===== src/rtl/pc_pkg.sv =====
// -----------------------------------------------------------------------------
// pc_pkg
// Shared types and constants for the program-counter stage of the RV32 core.
//   pc_state_e            : PC-stage control state (BOOT, RUN, TRAP, HALTED)
//   XLEN                  : architectural register / address width
//   ALIGN_MASK            : low address bits that must be zero for a 32-bit fetch
//   DEFAULT_RESET_VECTOR  : default PC loaded on reset
//   DEFAULT_TRAP_VECTOR   : default PC loaded on a misaligned next-PC
// -----------------------------------------------------------------------------
package pc_pkg;

    localparam int XLEN = 32;

    localparam logic [1:0] ALIGN_MASK = 2'b11;

    localparam logic [XLEN-1:0] DEFAULT_RESET_VECTOR = 32'h0000_0000;
    localparam logic [XLEN-1:0] DEFAULT_TRAP_VECTOR  = 32'h0000_0100;

    typedef enum logic [1:0] {
        BOOT   = 2'b00,
        RUN    = 2'b01,
        TRAP   = 2'b10,
        HALTED = 2'b11
    } pc_state_e;

    // True when the address is not on a 4-byte boundary.
    function automatic logic is_misaligned(input logic [XLEN-1:0] addr);
        return ((addr[1:0] & ALIGN_MASK) != 2'b00);
    endfunction

endpackage


===== src/rtl/pc_perf_counter.sv =====
// -----------------------------------------------------------------------------
// pc_perf_counter
// 64-bit free-running event counter, wraps modulo 2^64.
// Ports:
//   clk_i    : clock, rising edge
//   clr_ni   : synchronous active-low clear (overrides enable)
//   en_i     : count enable, +1 per enabled cycle
//   count_o  : current count (registered)
// -----------------------------------------------------------------------------
module pc_perf_counter (
    input  logic        clk_i,
    input  logic        clr_ni,
    input  logic        en_i,
    output logic [63:0] count_o
);

    logic [63:0] count_q;

    // Counter register with synchronous clear.
    always_ff @(posedge clk_i) begin
        if (!clr_ni) begin
            count_q <= 64'd0;
        end else if (en_i) begin
            count_q <= count_q + 64'd1;
        end else begin
            count_q <= count_q;
        end
    end

    assign count_o = count_q;

endmodule


===== src/rtl/pc_unit.sv =====
// -----------------------------------------------------------------------------
// pc_unit
// Program-counter stage of the single-cycle RV32 core. Registers the output of
// the next-PC mux, supplies PC+4 back to that mux, stalls on request, redirects
// misaligned targets to TRAP_VECTOR, and supports debug halt/resume.
// Ports:
//   clk_i           : core clock, rising edge
//   rst_n_i         : synchronous active-low reset
//   next_pc_i       : next-PC value from the next-PC mux
//   pc_write_en_i   : 1 = accept next_pc_i, 0 = stall
//   halt_i          : level-sensitive halt request
//   resume_i        : pulse to leave HALTED
//   pc_o            : current PC (instruction-memory address)
//   pc_plus4_o      : pc_o + 4, combinational, modulo 2^32
//   fetch_valid_o   : instruction at pc_o is executed this cycle
//   trap_valid_o    : high for the cycle following a misaligned target
//   bad_addr_o      : next_pc_i value that caused the last trap
//   halted_o        : high while halted
// Optional (macro PC_UNIT_PERF_CNT_EN):
//   cycle_count_o   : non-reset cycle count, 64-bit wrapping
//   retire_count_o  : count of accepted aligned PC updates in RUN
// -----------------------------------------------------------------------------
module pc_unit
    import pc_pkg::*;
#(
    parameter logic [XLEN-1:0] RESET_VECTOR = DEFAULT_RESET_VECTOR,
    parameter logic [XLEN-1:0] TRAP_VECTOR  = DEFAULT_TRAP_VECTOR
) (
    input  logic            clk_i,
    input  logic            rst_n_i,
    input  logic [XLEN-1:0] next_pc_i,
    input  logic            pc_write_en_i,
    input  logic            halt_i,
    input  logic            resume_i,
    output logic [XLEN-1:0] pc_o,
    output logic [XLEN-1:0] pc_plus4_o,
    output logic            fetch_valid_o,
    output logic            trap_valid_o,
    output logic [XLEN-1:0] bad_addr_o,
    output logic            halted_o
`ifdef PC_UNIT_PERF_CNT_EN
    ,
    output logic [63:0]     cycle_count_o,
    output logic [63:0]     retire_count_o
`endif
);

    pc_state_e       state_q, state_d;
    logic [XLEN-1:0] pc_q, pc_d;
    logic [XLEN-1:0] bad_addr_q, bad_addr_d;

    // Next-state and next-PC selection; Halt outranks the misalignment check.
    always_comb begin
        state_d    = state_q;
        pc_d       = pc_q;
        bad_addr_d = bad_addr_q;
        case (state_q)
            BOOT: begin
                // One settle cycle for instruction memory before fetching.
                state_d = RUN;
            end
            RUN: begin
                if (halt_i) begin
                    state_d = HALTED;
                end else if (pc_write_en_i && is_misaligned(next_pc_i)) begin
                    pc_d       = TRAP_VECTOR;
                    bad_addr_d = next_pc_i;
                    state_d    = TRAP;
                end else if (pc_write_en_i) begin
                    pc_d = next_pc_i;
                end else begin
                    pc_d = pc_q;
                end
            end
            TRAP: begin
                state_d = RUN;
            end
            HALTED: begin
                if (resume_i && !halt_i) begin
                    state_d = RUN;
                end else begin
                    state_d = HALTED;
                end
            end
            default: begin
                state_d = BOOT;
            end
        endcase
    end

    // State, PC and trap-address registers.
    always_ff @(posedge clk_i) begin
        if (!rst_n_i) begin
            state_q    <= BOOT;
            pc_q       <= RESET_VECTOR;
            bad_addr_q <= '0;
        end else begin
            state_q    <= state_d;
            pc_q       <= pc_d;
            bad_addr_q <= bad_addr_d;
        end
    end

    // Status outputs decode registered state only, so no input reaches them
    // combinationally.
    assign pc_o          = pc_q;
    assign pc_plus4_o    = pc_q + 32'd4;
    assign fetch_valid_o = (state_q == RUN);
    assign trap_valid_o  = (state_q == TRAP);
    assign halted_o      = (state_q == HALTED);
    assign bad_addr_o    = bad_addr_q;

`ifdef PC_UNIT_PERF_CNT_EN
    logic retire_en_s;

    // An instruction retires when RUN accepts an aligned next PC.
    assign retire_en_s = (state_q == RUN) && !halt_i && pc_write_en_i
                         && !is_misaligned(next_pc_i);

    pc_perf_counter u_cycle_cnt (
        .clk_i   (clk_i),
        .clr_ni  (rst_n_i),
        .en_i    (1'b1),
        .count_o (cycle_count_o)
    );

    pc_perf_counter u_retire_cnt (
        .clk_i   (clk_i),
        .clr_ni  (rst_n_i),
        .en_i    (retire_en_s),
        .count_o (retire_count_o)
    );
`endif

endmodule


===== config.mk =====
export PLATFORM = ihp-sg13g2
export DESIGN_NAME = pc_unit
export DESIGN_NICKNAME = d
export VERILOG_FILES = /design/src/rtl/pc_pkg.sv /design/src/rtl/pc_perf_counter.sv /design/src/rtl/pc_unit.sv
export SDC_FILE = /design/constraint.sdc
export NUM_CORES = 1
export LEC_CHECK = 0
export ABC_AREA = 1
export ABC_CLOCK_PERIOD_IN_PS = 5380
export BUFFER_PORTS_ARGS = -buffer_cell sg13g2_buf_2
export CORE_ASPECT_RATIO = 0.9
export CORE_UTILIZATION = 41
export CTS_CLUSTER_DIAMETER = 30
export DETAILED_ROUTE_END_ITERATION = 10
export PLACE_DENSITY = 0.69
export SLEW_MARGIN = 20
export SYNTH_ARGS = -nofsm -noshare
export SYNTH_HDL_FRONTEND = slang
export SYNTH_SLANG_ARGS = --single-unit

===== constraint.sdc =====
create_clock -name clk_i -period 5.38 [get_ports clk_i]
set_input_delay 0.807 -clock clk_i [delete_from_list [all_inputs] [get_ports clk_i]]
set_output_delay 0.807 -clock clk_i [all_outputs]
set_load 0.005 [all_outputs]

==> results.yml, run 1 <==
power_and_ir_drop:
  internal-power_uw: 956
  power_switching_uw: 198
  ir_drop_uv: 4320
  clkPwrFrac_pct: 32.6
  p_comb_share_pct: 6.6
  pwr_density_cell_mw_per_mm2: 147
  switching_share_pct: 17.1
  seqPwrFrac_pct: 60.7
  leakagePower_nw: 396
finish:
  area_growth_pct: 38.3
  mostFrequentLayoutCells: "135 x buf_2, 68 x inv_1, 66 x dfrbpq_1, 66 x tiehi, 40 x nor2_1"
  fin_area_mm2: 0.00787
  utilization_pct: 57.9
  nets: 608
  layout-drive-gt1-share_pct: 27.3
  diodes: 0
  mostFrequentLayoutCell: "buf_2"
  fill_cells: 777
logic_synthesis:
  yosysSeqAreaShare_pct: 56.9
  yosysWarningCount: 1
  ys_ff_latch: 66
  avgSynthCellArea_um2: 16.2
  synth_cells: 350
  synth.distinct_cells: 19
  synth_area_mm2: 0.00569
critical_path:
  cp-start-kind: "flip-flop"
  crit_top_cell: "nor3_2"
  crit_type: "flip-flop to output port"
  critPathCaptureType: "output port"
  crit_required_ns: 4.57
  r2r_slack_ns: 3.40
  r2r_end: "bad_addr_o[18]$_SDFFE_PN0P_"
  crit_chain: "nand2_2 -> nor3_2 -> nand4_1 -> nor3_2 -> nand4_1 -> nor3_2 -> nand4_1 -> nor3_2 -> nand4_1 -> nor3_2 -> nand3_1 -> a21oi_1 -> buf_2"
  worstRegToRegCells: 12
  worst-path-max-fanout: 8
  r2r-start: "state_q[0]$_SDFFE_PN0P_"
  worst_path_max_delay_cell: "nor3_2"
  worstPathArrival_ns: 3.22
  cpPeakStageDelay_ns: 0.33
global_route:
  grt_pass1_vias: 3094
  grt_use_total_pct: 7.80
  grt_util_metal2_pct: 17.9
  antenna_found_initial: 0
  grt_max_degree: 17
  gr-usage-metal4_pct: 0
  busiest_layer: "Metal2"
  grt_overflow: 0
  grt_pass1_wl_um: 20500
  metal3_usage_pct: 13.8
hold_path:
  worstHoldPathCells: 1
  min_from: "pc_o[1]$_SDFFE_PN0P_"
  whs_endpoint: "pc_o[1]$_SDFFE_PN0P_"
  worstHoldPathType: "flip-flop to flip-flop"
floorplanning:
  fp.dieArea_mm2: 0.0233
  die_x_um: 159
  boundaryPins: 136
  rows: 29
  initial_core_util_pct: 41.9
  tap_cells: 0
  die_h_um: 147
  core_mm2: 0.0136
route:
  drt_first_iter_violations: 110
  post_drt_wl_per_cell_um: 22.8
  wirelength_um: 13300
  drc: 0
  viasPerCell: 5.05
  vias: 2944
  antenna_left: 0
  dr.pass1.iters: 4
sta:
  period_share_pct: 74.9
  fmax_mhz: 248
  hold_viol_final: 0
  fin_crit_ns: 4.03
  rsz0062_at_grt: "false"
  finalSetupTns_ns: 0
  drv_fanout: 1
  final_max_slew_viol_count: 0
  worst_pin_slew_ns: 0.549
  finalSetupViolations: 0
  relSlewSlack_pct: 78.1
  skew_ns: 0.00127
run_status:
  violations: "fanout limit"
  outcome: "finished, violations left"
clock_network:
  cts_buffers: 17
  path_clk_slew_ns: 0.03
  ctsResizeCount: 0
  cts_tree: "done"
  clock-sinks: 66
  cts_root_buf: "buf_4"
  h-tree-depth: 4
  cts_setup_buffers: 0
  hold_buffers: 0
  cts.path.max_buffers: 2
  clock_latency_ns: 0.33
flow_run:
  cap_violations: 0
place:
  postPlaceCellArea_mm2: 0.00740
  portBuffers: 135
  dpl.hpwl_um: 10900
  gp_congestion: 0.568
[sequential cells by signal, summed over array words and instances (netlist names)]
register    count
pc_o           32
state_q         2
bad_addr_o     32
[synth_stat cells]
master	instances	area share (%)
o21ai_1	37	5.9
dfrbpq_1	66	57
nand2_1	10	1.3
nand4_1	6	1.1
nor3_2	5	1.4
a21oi_1	37	5.9
a22oi_1	30	5.7
inv_1	54	5.2
nand3_1	6	0.96
buf_1	23	2.9
nor4_1	1	0.19
xnor2_1	10	2.6
nand2_2	2	0.38
nor2_1	40	5.1
nor2b_1	10	1.6
and3_1	2	0.45
nor3_1	3	0.48
xor2_1	7	1.8
tiehi	1	0.13
[metal layers]
layer | part of all wire [%] | wire, um
Metal2 | 50 | 6690
Metal3 | 49 | 6540
Metal4 | 0.49 | 65
Metal5 | 0 | 0
[final cells by class]
| class | count | area, um^2 | share of cell area [%] |
|---|---|---|---|
| clock buffer | 17 | 392 | 4.98 |
| inverter | 54 | 294 | 3.74 |
| timing repair buffer | 160 | 1410 | 17.9 |
| sequential | 66 | 3230 | 41.1 |
| tie | 66 | 479 | 6.09 |
| multi-input combinational | 206 | 1980 | 25.2 |
| clock inverter | 14 | 76.2 | 0.969 |
[critical path, delay by kind of cell, from the launching register on]
kind,cells,cell delay (ns)
compound gates,1,0.10
buf+inv,1,0.09
flops,1,0.24
simple gates,11,2.47
[per-stage QoR]
stage	power (mW)	hold slack (ns)	std cells	setup slack, ns
6_report	1.15	0.303	583	1.35
5_1_grt	1.20	0.334	583	0.904
4_1_cts	1.16	0.309	583	1.29
3_5_place_dp	0.784	0.292	552	1.65
3_3_place_gp	0.781	0.293	552	1.86
2_1_floorplan	0.740	0.281	415	2.36
[power by group through the flow]
stage | registers (mW) | clock network (mW) | logic (mW)
2_1_floorplan | 0.706 | 0 | 0.0340
5_1_grt | 0.702 | 0.409 | 0.0862
4_1_cts | 0.701 | 0.385 | 0.0765
3_3_place_gp | 0.707 | 0 | 0.0744
3_5_place_dp | 0.708 | 0 | 0.0761
6_report | 0.701 | 0.377 | 0.0763
[cell families after synthesis]
kind of cell    synth area share [%]
compound gates                  17.5
xor+xnor                        4.34
buf+inv                         8.11
flops                           56.9
other cells                    0.128
simple gates                    13.0
[how the worst max path moves through the flow]
stage | start | end | depth (start not counted)
2_1_floorplan | pc_o[2]$_SDFFE_PN0P_ | pc_plus4_o[30] | 13
6_report | pc_o[2]$_SDFFE_PN0P_ | pc_plus4_o[29] | 13
4_1_cts | pc_o[2]$_SDFFE_PN0P_ | pc_plus4_o[29] | 13
3_5_place_dp | pc_o[2]$_SDFFE_PN0P_ | pc_plus4_o[29] | 13
5_1_grt | pc_o[2]$_SDFFE_PN0P_ | pc_plus4_o[30] | 14
3_3_place_gp | pc_o[2]$_SDFFE_PN0P_ | pc_plus4_o[31] | 14
No activity file was read; power rests on OpenSTA's default activity.
==> run 2: changes to the inputs <==
- ABC_CLOCK_PERIOD_IN_PS: 5380 -> 4200
- clock period: 5.38 -> 4.2 ns (I/O delays scaled with it)
==> run 2 against run 1 <==
The flow still finishes with violations (fanout limit); non-clock buffer count is 2 higher; critical path depth rose by 1; clock power up 28%; sequential cell count did not move; cell count rose by 0.34%; count of clock-buffer cells in the layout unchanged; final area up 0.39%; via count shrank 0.88%; wire length is 0.91% lower; global-route usage is the same; sequential power increased by 28%.
==> results.yml, run 2 (same netlist as run 1, synthesis figures left out) <==
run_status:
  outcome: "finished, violations left"
  violations: "fanout limit"
sta:
  period_share_pct: 89.0
  drv_fanout: 1
  relSlewSlack_pct: 77.8
  rsz0062_at_grt: "false"
  final_max_slew_viol_count: 0
  hold_viol_final: 0
  fin_crit_ns: 3.74
  finalSetupViolations: 0
  skew_ns: 0.00538
  worst_pin_slew_ns: 0.557
  finalSetupTns_ns: 0
  fmax_mhz: 268
place:
  gp_congestion: 0.568
  portBuffers: 135
  dpl.hpwl_um: 10900
  dp.cells: 553
route:
  vias: 2918
  viasPerCell: 4.99
  dr.pass1.iters: 4
  wl_metal2_um: 6580
  drc: 0
  post_drt_wl_per_cell_um: 22.5
  drt_first_iter_violations: 75
  dr_wl_metal3_um: 6480
  antenna_left: 0
  wirelength_um: 13200
  dr_wl_metal4_um: 114
power_and_ir_drop:
  total_power_mw: 1.48
  leakagePower_nw: 391
  ir_drop_uv: 2630
  pwr_density_cell_mw_per_mm2: 187
critical_path:
  worst-path-max-fanout: 7
  critPathCaptureType: "output port"
  cp-start-kind: "flip-flop"
  crit_type: "flip-flop to output port"
  worstPathArrival_ns: 3.11
  crit_required_ns: 3.57
flow_run:
  cap_violations: 0
finish:
  layout-drive-gt1-share_pct: 27.4
  mostFrequentLayoutCells: "135 x buf_2, 68 x inv_1, 66 x dfrbpq_1, 66 x tiehi, 40 x nor2_1"
  diodes: 0
  nets: 610
  area_growth_pct: 38.9
  mostFrequentLayoutCell: "buf_2"
  finalNonFillerCells: 585
  fill_cells: 782
global_route:
  grt_use_total_pct: 7.80
  grt_pass1_vias: 3205
  grt_pass1_wl_um: 20600
  antenna_found_initial: 0
  grt_max_degree: 17
  grt_overflow: 0
clock_network:
  cts_buffers: 17
  hold_buffers: 0
  cts.path.max_buffers: 2
  clock-sinks: 66
  ctsResizeCount: 0
  h-tree-depth: 4
  cts_tree: "done"
  cts_root_buf: "buf_4"
  clock_latency_ns: 0.33
  cts_setup_buffers: 0
  path_clk_slew_ns: 0.03
floorplanning:
  initial_core_util_pct: 41.9
  die_h_um: 147
  tap_cells: 0
  die_x_um: 159
  boundaryPins: 136
  rows: 29
  fp.dieArea_mm2: 0.0233
  core_mm2: 0.0136
hold_path:
  worstHoldPathType: "flip-flop to flip-flop"
[run 2: final timing paths]
check                               start                           to  slack, ns  depth (start not counted)
setup reg to reg  state_q[0]$_SDFFE_PN0P_  bad_addr_o[13]$_SDFFE_PN0P_       2.50                         10
hold / removal       pc_o[1]$_SDFFE_PN0P_         pc_o[1]$_SDFFE_PN0P_       0.31                          1
setup / recovery     pc_o[2]$_SDFFE_PN0P_               pc_plus4_o[29]       0.46                         14
hold reg to reg      pc_o[1]$_SDFFE_PN0P_         pc_o[1]$_SDFFE_PN0P_       0.31                          1
[run 2: through the flow]
stage | util [%] | setup WS [ns] | cell area [um^2] | hold slack [ns]
final | 58.2 | 0.464 | 7900 | 0.306
after global routing | 58.2 | 0.115 | 7900 | 0.326
after CTS | 58.0 | 0.314 | 7870 | 0.308
after detailed placement | 54.5 | 0.667 | 7400 | 0.298
after global placement | 54.5 | 0.861 | 7400 | 0.293
after floorplan | - | 1.36 | 6160 | 0.281
[run 2: worst max-delay path: stages (launching register included)]
cell and delay, ns:
dfrbpq_1 0.24, nand2_2 0.10, nor3_2 0.17, nand4_1 0.26
nor3_2 0.20, nand4_1 0.26, nor3_2 0.22, nand4_1 0.29
nor3_2 0.19, nand4_1 0.29, nor3_2 0.19, buf_8 0.12
nand3_1 0.08, a21oi_1 0.09, buf_2 0.09
[run 2: metal layers]
| layer | vias to the layer above | share of wire, % | track usage (%) |
|---|---|---|---|
| Metal5 | - | 0 | 0 |
| Metal4 | 0 | 0.87 | 0 |
| Metal3 | 32 | 49 | 13.6 |
| Metal2 | 1283 | 50 | 18.2 |
| Metal1 | 1603 | - | - |
[run 2: layout make-up]
class | instances | area, um^2 | share of cell area, %
tie cells | 66 | 479 | 6.07
clock inverters | 14 | 76.2 | 0.965
repair buffers | 162 | 1440 | 18.2
clock buffers | 17 | 392 | 4.96
flip-flops and latches | 66 | 3230 | 40.9
multi-input cells | 206 | 1980 | 25.1
inverters | 54 | 294 | 3.72
[run 2: report_power, final]
| group | switching [mW] | total [mW] | internal [mW] |
|---|---|---|---|
| Sequential | 0.0120 | 0.898 | 0.886 |
| Combinational | 0.0555 | 0.0974 | 0.0419 |
| Clock | 0.186 | 0.483 | 0.297 |
| Total | 0.253 | 1.48 | 1.22 |
